### src/rtl/dwt53_row_fwd_if.sv
// Valid/ready sample stream with frame-start and line-end markers.
// The block consumes on a slave port and produces on a master port.
interface dwt53_row_fwd_if #(
  parameter int Width = 8
);
  logic [Width-1:0] data;
  logic             valid;
  logic             ready;
  logic             sof;
  logic             eol;

  modport master (output data, valid, sof, eol, input ready);
  modport slave  (input data, valid, sof, eol, output ready);
endinterface

### src/rtl/dwt53_row_fwd.sv
// Forward 5/3 integer lifting along each line, streaming with no line buffer.
// Emits interleaved s/d coefficients two samples behind the input; the line tail drains in FLUSH.
module dwt53_row_fwd #(
  parameter int DataWidth = 8,
  parameter int OutWidth  = DataWidth + 2
) (
  input  logic clk,
  input  logic rst,
  dwt53_row_fwd_if.slave  in_if,
  dwt53_row_fwd_if.master out_if
);

  // One guard bit above the output width holds d[k-1]+d[k]+2 without overflow.
  localparam int W = OutWidth + 1;
  localparam logic signed [W-1:0] Two = W'(2);

  typedef enum logic [1:0] {FIRST, ODD, EVEN, FLUSH} state_t;

  state_t state, state_nx;

  logic signed [W-1:0] x_even, x_odd, d_prev, d_pend, t0, t1;
  logic [1:0]          tail_cnt;
  logic                first_pair, sof_line, ready_en;

  logic [OutWidth-1:0] out_data_r;
  logic                out_valid_r, out_sof_r, out_eol_r;

  logic                in_ready_w, out_free, accept;
  logic signed [W-1:0] x_in, d_even, s_even, s_tail_even, d_odd, s_odd;

  logic                emit, emit_sof, emit_eol, tail_ld;
  logic signed [W-1:0] emit_val, tail_a, tail_b;
  logic [1:0]          tail_n;

  assign out_free   = !out_valid_r || out_if.ready;
  assign in_ready_w = ready_en && (state != FLUSH) && out_free;
  assign accept     = in_if.valid && in_ready_w;

  assign in_if.ready  = in_ready_w;
  assign out_if.data  = out_data_r;
  assign out_if.valid = out_valid_r;
  assign out_if.sof   = out_sof_r;
  assign out_if.eol   = out_eol_r;

  assign x_in = {{(W - DataWidth){in_if.data[DataWidth-1]}}, in_if.data};

  // Even sample arriving: x_in is x[2k+2], completing d[k] and s[k].
  assign d_even      = x_odd - ((x_even + x_in) >>> 1);
  assign s_even      = x_even + (((first_pair ? d_even : d_prev) + d_even + Two) >>> 2);
  assign s_tail_even = x_in + ((d_even + d_even + Two) >>> 2);
  // Odd sample with eol: mirrored x[N] equals x[N-2], so d reduces to a difference.
  assign d_odd       = x_in - x_even;
  assign s_odd       = x_even + (((first_pair ? d_odd : d_prev) + d_odd + Two) >>> 2);

  always_ff @(posedge clk or posedge rst) begin
    if (rst) state <= FIRST;
    else     state <= state_nx;
  end

  always_comb begin
    // NOTE: every output gets a default before the case so no path can infer a latch.
    state_nx = state;
    emit     = 1'b0;
    emit_val = '0;
    emit_sof = 1'b0;
    emit_eol = 1'b0;
    tail_ld  = 1'b0;
    tail_a   = '0;
    tail_b   = '0;
    tail_n   = 2'd0;
    case (state)
      FIRST: if (accept) begin
        if (in_if.eol) begin
          emit     = 1'b1;
          emit_val = x_in;
          emit_sof = in_if.sof;
          emit_eol = 1'b1;
          tail_ld  = 1'b1;
          state_nx = FLUSH;
        end else begin
          state_nx = ODD;
        end
      end
      ODD: if (accept) begin
        emit = !first_pair || in_if.eol;
        if (in_if.eol) begin
          tail_ld  = 1'b1;
          state_nx = FLUSH;
          if (first_pair) begin
            emit_val = s_odd;
            emit_sof = sof_line;
            tail_a   = d_odd;
            tail_n   = 2'd1;
          end else begin
            emit_val = d_pend;
            tail_a   = s_odd;
            tail_b   = d_odd;
            tail_n   = 2'd2;
          end
        end else begin
          emit_val = d_pend;
          state_nx = EVEN;
        end
      end
      EVEN: if (accept) begin
        emit     = 1'b1;
        emit_val = s_even;
        emit_sof = first_pair && sof_line;
        if (in_if.eol) begin
          tail_ld  = 1'b1;
          tail_a   = d_even;
          tail_b   = s_tail_even;
          tail_n   = 2'd2;
          state_nx = FLUSH;
        end else begin
          state_nx = ODD;
        end
      end
      FLUSH: if (out_free) begin
        if (tail_cnt == 2'd0) begin
          state_nx = FIRST;
        end else begin
          emit     = 1'b1;
          emit_val = t0;
          emit_eol = (tail_cnt == 2'd1);
        end
      end
    endcase
  end

  always_ff @(posedge clk or posedge rst) begin
    if (rst) begin
      // NOTE: non-blocking assignments keep every register sampling pre-edge values.
      ready_en    <= 1'b0;
      out_valid_r <= 1'b0;
      out_data_r  <= '0;
      out_sof_r   <= 1'b0;
      out_eol_r   <= 1'b0;
      x_even      <= '0;
      x_odd       <= '0;
      d_prev      <= '0;
      d_pend      <= '0;
      t0          <= '0;
      t1          <= '0;
      tail_cnt    <= 2'd0;
      first_pair  <= 1'b0;
      sof_line    <= 1'b0;
    end else begin
      ready_en <= 1'b1;
      if (out_valid_r && out_if.ready) out_valid_r <= 1'b0;
      if (emit) begin
        out_valid_r <= 1'b1;
        out_data_r  <= OutWidth'(emit_val);
        out_sof_r   <= emit_sof;
        out_eol_r   <= emit_eol;
      end
      if (tail_ld) begin
        t0       <= tail_a;
        t1       <= tail_b;
        tail_cnt <= tail_n;
      end else if (state == FLUSH && emit) begin
        t0       <= t1;
        tail_cnt <= tail_cnt - 2'd1;
      end
      if (accept) begin
        case (state)
          FIRST: begin
            x_even     <= x_in;
            sof_line   <= in_if.sof;
            first_pair <= 1'b1;
          end
          ODD:  x_odd <= x_in;
          EVEN: begin
            x_even     <= x_in;
            d_prev     <= d_even;
            d_pend     <= d_even;
            first_pair <= 1'b0;
          end
          default: ;
        endcase
      end
    end
  end

endmodule

### src/flat_wrapper.sv
// flat-port wrapper written by rule: the top's interface ports become plain ports
module dwt53_row_fwd_flat 
#(
  parameter int DataWidth = 8,
  parameter int OutWidth  = DataWidth + 2
)
  (clk, rst, in_if_data, in_if_valid, in_if_sof, in_if_eol, in_if_ready, out_if_data, out_if_valid, out_if_sof, out_if_eol, out_if_ready);
  dwt53_row_fwd_if #(.Width((8))) in_if_i ();
  dwt53_row_fwd_if #(.Width((10))) out_if_i ();
  input  logic clk;
  input  logic rst;
  input wire logic [$bits(in_if_i.data)-1:0] in_if_data;
  input wire logic [$bits(in_if_i.valid)-1:0] in_if_valid;
  input wire logic [$bits(in_if_i.sof)-1:0] in_if_sof;
  input wire logic [$bits(in_if_i.eol)-1:0] in_if_eol;
  output wire logic [$bits(in_if_i.ready)-1:0] in_if_ready;
  output wire logic [$bits(out_if_i.data)-1:0] out_if_data;
  output wire logic [$bits(out_if_i.valid)-1:0] out_if_valid;
  output wire logic [$bits(out_if_i.sof)-1:0] out_if_sof;
  output wire logic [$bits(out_if_i.eol)-1:0] out_if_eol;
  input wire logic [$bits(out_if_i.ready)-1:0] out_if_ready;
  assign in_if_i.data = in_if_data;
  assign in_if_i.valid = in_if_valid;
  assign in_if_i.sof = in_if_sof;
  assign in_if_i.eol = in_if_eol;
  assign in_if_ready = in_if_i.ready;
  assign out_if_data = out_if_i.data;
  assign out_if_valid = out_if_i.valid;
  assign out_if_sof = out_if_i.sof;
  assign out_if_eol = out_if_i.eol;
  assign out_if_i.ready = out_if_ready;
  dwt53_row_fwd #(.DataWidth(DataWidth), .OutWidth(OutWidth)) u_core (.clk(clk), .rst(rst), .in_if(in_if_i), .out_if(out_if_i));
endmodule
### config.mk
export PLATFORM = ihp-sg13g2
export DESIGN_NAME = dwt53_row_fwd_flat
export DESIGN_NICKNAME = d
export VERILOG_FILES = /design/src/rtl/dwt53_row_fwd_if.sv /design/src/rtl/dwt53_row_fwd.sv /design/src/flat_wrapper.sv
export SDC_FILE = /design/constraint.sdc
export NUM_CORES = 1
export LEC_CHECK = 0
export ABC_AREA = 0
export BUFFER_PORTS_ARGS = -buffer_cell sg13g2_buf_2
export CAP_MARGIN = 5
export CORE_ASPECT_RATIO = 1.5
export CORE_MARGIN = 25
export CORE_UTILIZATION = 25
export CTS_CLUSTER_SIZE = 8
export DETAILED_ROUTE_END_ITERATION = 10
export PLACE_DENSITY = 0.46
export SLEW_MARGIN = 40
export SYNTH_ARGS = -nofsm -noshare
export SYNTH_HDL_FRONTEND = slang
export SYNTH_SLANG_ARGS = --single-unit
### constraint.sdc
create_clock -name clk -period 5.3 [get_ports clk]
set_input_delay 0.53 -clock clk [delete_from_list [all_inputs] [get_ports clk]]
set_output_delay 0.53 -clock clk [all_outputs]
set_load 0.02 [all_outputs]
### Word level (Yosys, flattened, before mapping)

Index checks and enable logic that the tools add are counted.

* input port bits: 14
* bits in read-only memories: 0
* word-level logic and storage cells: 120
* output and inout bits: 14
* memories: 0
* memory bits (writable): 0
* latch bits: 0
* register bits: 65

* bitwise logic cells: 0
* equal/unequal tests: 9
* shift operators: 0
* multiply operators: 0
* reduce and logical (&&, ||, !) cells: 23
* magnitude comparators: 0
* divide/modulo/power cells: 0
* multiplexer cells: 61
* add/sub/neg operators: 13

Operator list (count)
* 10-bit two-way mux: 20
* 10-bit one-hot mux with 2 select lines: 2
* 10-bit one-hot mux with 4 select lines: 1
* 11-bit by 3-bit adder with 11-bit output, second input constant: 3
* 8-bit by 9-bit adder with 10-bit output: 3
* 2-bit two-way mux: 12
* 11-bit by 9-bit adder with 11-bit output: 2
* 11-bit two-way mux: 2
* 1-bit two-way mux: 18
* 8-bit by 8-bit subtractor with 9-bit output: 2
* 9-bit by 9-bit adder with 10-bit output: 1
* 2-bit AND reduction: 5
* 8-bit by 8-bit adder with 9-bit output: 1
* 2-bit by 1-bit inequality test with 1-bit output, second input constant: 4
* 1-bit logical AND: 6
* 2-bit one-hot mux with 3 select lines: 1
* 2-bit nonzero test: 3
* 2-bit by 1-bit == test with 1-bit output, second input constant: 2
* 2-bit == test, second input constant: 2
* 2-bit logical NOT: 2
* 1-bit one-hot mux with 2 select lines: 2
* 1-bit one-hot mux with 4 select lines: 1
* 2-bit one-hot mux with 2 select lines: 1
* 4-bit AND reduction: 1
* 7 further kinds: 9

### Depth between registers and ports, before layout

Gate-level depths: netlist of the first run.

* depth after elaboration: 10
* gate-level depth with buffers: 24
* depth with buffers taken out: 17

### Least setup slack after synthesis of the first run

OpenSTA, ideal clock, no wires.

* kind: input -> register
* from: in in_if_data[1]
* to: reg u_core.out_data_r[7] (netlist: u_core.out_if.data[7])
* stages on the path: 22
* data required time: 5180 ps
* path slack: 2091 ps
* path buffers: 5
* library setup time: 120 ps
* arrival: 3089 ps
* cell sequence: buf_8 or2_1 buf_2 a221oi_1 buf_2 o21ai_1 nand4_1 buf_2 nand4_1 a21o_1 a221oi_1 or2_1 buf_4 xnor2_1 nor2_1 xor2_1 a21oi_1 a221oi_1 o21ai_1 a221oi_1 mux2_1 nor2_2

* longest elaborated chain between the ends: 9
* elaborated cells on any way between the ends: 16
* classes of those cells: 9 x add/sub; 7 x mux

Ends and longest elaborated chain
* start, declared: line flat_wrapper.sv:12 `input wire logic [$bits(in_if_i.data)-1:0] in_if_data;`
* branches (longest 8 deep; another with 11-bit by 9-bit adder with 11-bit output)
* 10-bit one-hot mux with 4 select lines *: line dwt53_row_fwd.sv:71 `case (state)`
* end signal, assigned: line dwt53_row_fwd.sv:153 `out_data_r <= OutWidth'(emit_val);`
* end, declared: line dwt53_row_fwd.sv:25 `logic [OutWidth-1:0] out_data_r;`

Every way passes the cells marked *.
A chain may end at the register's enable or synchronous reset.

### Final worst setup path of the first run

* from: reg u_core.x_even[1]
* to: reg u_core.out_data_r[7] (netlist: u_core.out_if.data[7])

* longest elaborated chain between the ends: 9
* elaborated cells on any way between the ends: 16
* classes of those cells: 9 x add/sub; 7 x mux

Ends and longest elaborated chain
* start, declared: line dwt53_row_fwd.sv:21 `logic signed [W-1:0] x_even, x_odd, d_prev, d_pend, t0, t1;`
* start signal, assigned: line dwt53_row_fwd.sv:168 `x_even <= x_in;`
* start signal, assigned: line dwt53_row_fwd.sv:174 `x_even <= x_in;`
* branches (longest 8 deep; another with 11-bit by 9-bit adder with 11-bit output)
* 10-bit one-hot mux with 4 select lines *: line dwt53_row_fwd.sv:71

Marked as above.

==> results.yml, run 1 <==
floorplan:
  boundaryPins: 28
  fp-row-count: 76
  die_area_um2: 83300
  taps: 0
  die_w_um: 244
  start_util_pct: 25.4
  fp.coreArea_um2: 55600
  die_y_um: 341
clock_network:
  cts.root.buffer_cell: "buf_16"
  cts_tree: "done"
  cts-hold-fix-buffers: 0
  cts_made_buffers: 17
  ctsResizeCount: 0
  cts.path.max_buffers: 2
  htreeDepth: 4
  clkTransAtPathRegs_ns: 0.03
  cts_setup_buffers: 0
  worstSkewPairLatency_ns: 0.22
  cts_sinks: 64
critical_path:
  r2r_setup_slack_ns: 1.20
  critPathBufInv: 2
  critical_path_required_ns: 5.40
  crit_type: "reg2reg"
  cp_top_family: "compound AO/OA/AOI/OAI gates"
  cp_max_fo: 8
  start_kind: "register"
  cp_slowest_cell: "a221oi_1"
  cp.arrival_ns: 4.20
  critPathMaxStageDelay_ns: 0.37
  worstSetupEndpointType: "register"
  critPathMostFrequentCell: "a221oi_1"
  path_cells: "buf_1 > nor2_2 > o21ai_1 > a21oi_1 > a221oi_1 > nand4_1 > a21o_1 > a221oi_1 > or2_1 > buf_1 > xnor2_1 > nor2_1 > xor2_1 > a21oi_1 > a221oi_1 > o21ai_1 > a221oi_1 > mux2_1 > nor2_2"
timing:
  hold_viol: 0
  fmax_mhz: 244
  period_needed_ns: 4.10
  finalMaxSlewViolations: 0
  worstMarginPinSlew_ns: 0.725
  max_slew_margin_pct: 71.1
  skew_ns: 0.00879
  setup-violations-final: 0
  period_share_pct: 77.3
  finalSetupTns_ns: 0
  drv_fanout: 1
  rsz0062_at_grt: "no"
placement:
  dpl.hpwl_mm: 33.4
  gp_congestion: 0.477
  port_buffers: 27
detailed_routing:
  drc: 0
  ant_nets: 0
  wl_metal2_mm: 23.6
  wl_mm: 41.0
  drt-pass1-iter-count: 5
  via_per_inst: 7.51
  wl_metal4_mm: 3.43
  dr_wl_metal3_mm: 13.9
  wl_per_cell_um: 34.7
  vias: 8865
  drt_iter0_markers: 580
grt:
  grtUsageTotal_pct: 6.52
  grt_pass1_wl_mm: 60.2
  grt_overflow_total: 0
  antenna_found_initial: 0
  first_global_vias: 8184
  grt_start_max_net_pins: 17
final_layout:
  syn2layout_area_growth_pct: 3.55
  layout_common_cells: "o21ai_1 (132), a21oi_1 (115), nand2_1 (111)"
  final_common_cell: "o21ai_1"
  final.fill_count: 4007
  final_layout_size_suffix_gt1_share_pct: 5.17
  num_antenna_cells: 0
  nNetsFinal: 1197
outcome:
  violations: "max-fanout violations"
  status: "finished, violations left"
synthesis:
  avgSynthCellArea_um2: 12.0
  syn-num-nets: 1191
  synth_seq_cells: 64
  seq_area_frac_synth_pct: 22.2
  ys.warnings.count: 1
  netlist_instances: 1177
  synthDistinctLibCells: 37
  syn_area_um2: 14100
worst_hold_path:
  hold_class: "reg2reg"
flow_run:
  maxCapViolCount: 0
## layout make-up
class                   count  area [um^2]  share of cell area, %
tie cells                   1         7.26                 0.0496
repair buffers            107          826                   5.65
inverters                  55          301                   2.06
multi-input cells         937         9580                   65.5
clock buffers              17          771                   5.27
flip-flops and latches     64         3140                   21.4
## Yosys cell counts (all sizes together)
master	instances	area [um^2]
or3	13	165
nand3	47	426
dfrbpq	64	3140
and2	28	254
a221oi	56	813
and3	12	152
inv	55	301
tiehi	1	7.26
o21ai	132	1200
or2	21	191
xnor2	74	1070
a22oi	38	412
a21oi	118	1090
nor2b	13	122
and4	7	102
mux2	18	327
nand2	115	849
nand3b	12	152
nor4	15	196
nand2b	33	299
nor3	33	314
nand4	15	163
or4	2	29.0
buf	120	1100
a21o	29	368
nor2	91	671
xor2	15	218
## worst register-to-register path, delay by kind of cell (launching register included)
kind,cells,stage delay [ns]
buffers and inverters,2,0.49
AOI/OAI and AO/OA,9,2.01
DFF,1,0.26
xor gates and xnor gates,2,0.37
muxes,1,0.21
and+or+nand+nor,5,0.64
## flip-flops by register name, indices dropped and copies added (netlist names)
signal and cells:
u_core.out_if.eol 1, u_core.x_even 8, u_core.out_if.valid 1, u_core.x_odd 8, u_core.first_pair 1, u_core.t0 10
u_core.state 2, u_core.d_prev 9, u_core.ready_en 1, u_core.out_if.data 10, u_core.tail_cnt 2, u_core.out_if.sof 1
u_core.t1 9, u_core.sof_line 1
## routing by layer
layer / vias to the layer above / global-route usage (%) / part of all wire, %
Metal5: - / 0 / 0.083
Metal1: 4200 / - / -
Metal4: 6 / 0.523 / 8.4
Metal3: 380 / 7.88 / 34
Metal2: 4279 / 18.8 / 58
## stage by stage
step | hold WS [ns] | util (%) | worst slack (ns) | instance area, um^2 | std cells
2_1_floorplan | 0.266 | - | 2.09 | 14100 | 1177
3_3_place_gp | 0.278 | 24.9 | 1.13 | 13900 | 1164
3_5_place_dp | 0.283 | 24.9 | 1.10 | 13900 | 1164
4_1_cts | 0.290 | 26.3 | 1.18 | 14600 | 1181
5_1_grt | 0.305 | 26.3 | 0.757 | 14600 | 1181
6_report | 0.286 | 26.3 | 1.20 | 14600 | 1181
## logic make-up (layout without fill, tap and decap cells)
logic type                Yosys count  after routing  synth area share [%]
and+or+nand+nor                   457            457                  28.9
AOI/OAI and AO/OA                 373            373                  27.5
buffers and inverters             175            179                  9.89
xor gates and xnor gates           89             89                  9.15
DFF                                64             64                  22.2
muxes                              18             18                  2.31
other                               1              1                0.0514
## final timing paths
kind / depth (start not counted) / to / start
setup / recovery: 19 / u_core.out_if.data[7] / u_core.x_even[1]
hold / removal: 2 / u_core.out_if.data[0] / u_core.out_if.data[0]
setup reg to reg: 19 / u_core.out_if.data[7] / u_core.x_even[1]
hold reg to reg: 2 / u_core.out_if.data[0] / u_core.out_if.data[0]
max in group asynchronous: 4 / u_core.d_prev[5] / rst
min in group asynchronous: 2 / u_core.t0[8] / rst
Power of run 1 is left out: the tool's default activity adds up to more than one toggle a clock period on the data nets, which glitch-free logic cannot reach.
==> run 2, diff against run 1 <==
==> constraint.sdc (replaced) <==
create_clock -name clk -period 3.8 [get_ports clk]
set_input_delay 0.38 -clock clk [delete_from_list [all_inputs] [get_ports clk]]
set_output_delay 0.38 -clock clk [all_outputs]
set_load 0.02 [all_outputs]
==> run 2 against run 1 <==
Compared with the run above: the flow still finishes with violations (max-fanout violations); core utilization grew 0.65 points; wire length grew 1.3%; final area grew 2.5%; non-clock buffer count grew 48.
==> results.yml, run 2 (synthesized netlist as in run 1, its figures left out) <==
outcome:
  status: "finished, violations left"
  violations: "max-fanout violations"
detailed_routing:
  wl_mm: 41.6
  ant_nets: 0
  wl_per_cell_um: 33.8
  drt-pass1-iter-count: 5
  via_per_inst: 7.16
  drt_iter0_markers: 678
  drc: 0
  vias: 8799
timing:
  fmax_mhz: 285
  drv_fanout: 1
  skew_ns: 0.0122
  period_needed_ns: 3.51
  hold_viol: 0
  setup-violations-final: 0
  max_slew_margin_pct: 73.5
  worstMarginPinSlew_ns: 0.664
  finalMaxSlewViolations: 0
  period_share_pct: 92.5
placement:
  gp_congestion: 0.495
  port_buffers: 27
  dp.cells: 1199
  dpl.hpwl_mm: 34.0
critical_path:
  critPathBufInv: 4
  critPathMaxStageDelay_ns: 0.27
  cp_max_fo: 8
  critPathMostFrequentCell: "a221oi_1"
  cp_slowest_cell: "xnor2_1"
  path_cells: "buf_2 > buf_1 > buf_1 > nand2b_1 > a221oi_1 > buf_1 > a221oi_1 > or3_1 > nand2_1 > a21oi_1 > a221oi_1 > nor3_1 > nor3_1 > xnor2_1 > a221oi_1 > nand2b_1 > nand2_1 > nand3_1 > a22oi_1 > nand2_1"
  worstSetupEndpointType: "register"
  cp.arrival_ns: 3.61
  ff2ff_path_depth: 20
  cp_top_family: "simple AND/OR/NAND/NOR gates"
  critical_path_required_ns: 3.89
  crit_type: "in2reg"
  start_kind: "primary input"
  path_depth: 20
clock_network:
  clkTransAtPathRegs_ns: 0.02
  cts.root.buffer_cell: "buf_16"
  cts_tree: "done"
  htreeDepth: 4
  cts_made_buffers: 17
  worstSkewPairLatency_ns: 0.23
  cts.path.max_buffers: 2
  cts_sinks: 64
final_layout:
  num_antenna_cells: 0
  final_common_cell: "o21ai_1"
  final_layout_size_suffix_gt1_share_pct: 5.45
  layout_common_cells: "o21ai_1 (132), buf_1 (122), a21oi_1 (115)"
  syn2layout_area_growth_pct: 6.09
  nNetsFinal: 1245
  final_cells: 1229
  final.fill_count: 3967
grt:
  antenna_found_initial: 0
  grt_pass1_wl_mm: 61.0
  grt_overflow_total: 0
  grt_start_max_net_pins: 17
  first_global_vias: 8072
  grtUsageTotal_pct: 6.60
floorplan:
  die_w_um: 244
  fp-row-count: 76
  fp.coreArea_um2: 55600
  boundaryPins: 28
  start_util_pct: 25.4
  taps: 0
  die_area_um2: 83300
  die_y_um: 341
worst_hold_path:
  worstHoldPathCells: 2
  hold_class: "reg2reg"
flow_run:
  maxCapViolCount: 0
==> run 2: layout make-up <==
cell class / count / area (um^2) / area share, %
Multi-Input combinational cell: 937 / 9580 / 64.0
Sequential cell: 64 / 3140 / 20.9
Inverter: 55 / 301 / 2.01
Tie cell: 1 / 7.26 / 0.0484
Clock buffer: 17 / 771 / 5.15
Timing Repair Buffer: 155 / 1180 / 7.91
==> run 2: through the flow <==
stage               util, %  area, um^2  setup slack [ns]  hold slack [ns]  setup TNS (ns)
floorplan                 -       14100             0.741            0.266               0
global placement       25.4       14100           -0.0851            0.278          -0.272
detailed placement     25.4       14100            -0.125            0.277          -0.455
CTS                    26.8       14900             0.148            0.285               0
global route           27.0       15000          -0.00349            0.304        -0.00349
finish                 27.0       15000             0.286            0.281               0
==> run 2: final timing paths <==
kind / end / startpoint / slack (ns)
worst min-delay path: u_core.out_if.data[0] / u_core.out_if.data[0] / 0.28
max in group asynchronous: u_core.x_odd[0] / rst / 2.46
worst max register to register: u_core.out_if.data[8] / u_core.x_even[1] / 0.31
min in group asynchronous: u_core.t0[9] / rst / 0.54
worst max-delay path: u_core.out_if.data[8] / in_if_data[1] / 0.29
worst min register to register: u_core.out_if.data[0] / u_core.out_if.data[0] / 0.28
==> run 2: layer usage <==
| layer | GRT usage [%] | vias to the layer above | wire [um] |
|---|---|---|---|
| Metal1 | - | 4293 | - |
| Metal2 | 19.5 | 4159 | 24600 |
| Metal3 | 7.51 | 347 | 13500 |
| Metal4 | 0.605 | 0 | 3460 |
| Metal5 | 0 | - | 0 |
==> run 2: what timing repair did <==
item	in CTS	in global routing
hold buffers	0	0
endpoints found under the setup margin	0	9
gates resized for setup	0	0
endpoints found under the hold margin	0	0
setup buffers	0	13
==> run 2: worst register-to-register path: cells and delay by family, from the launching register on <==
kind / cells / stage delay (ns)
buffers and inverters: 4 / 0.55
and+or+nand+nor: 9 / 1.13
AOI/OAI and AO/OA: 7 / 1.42
DFF: 1 / 0.27
Power of run 2 is left out for the same reason.
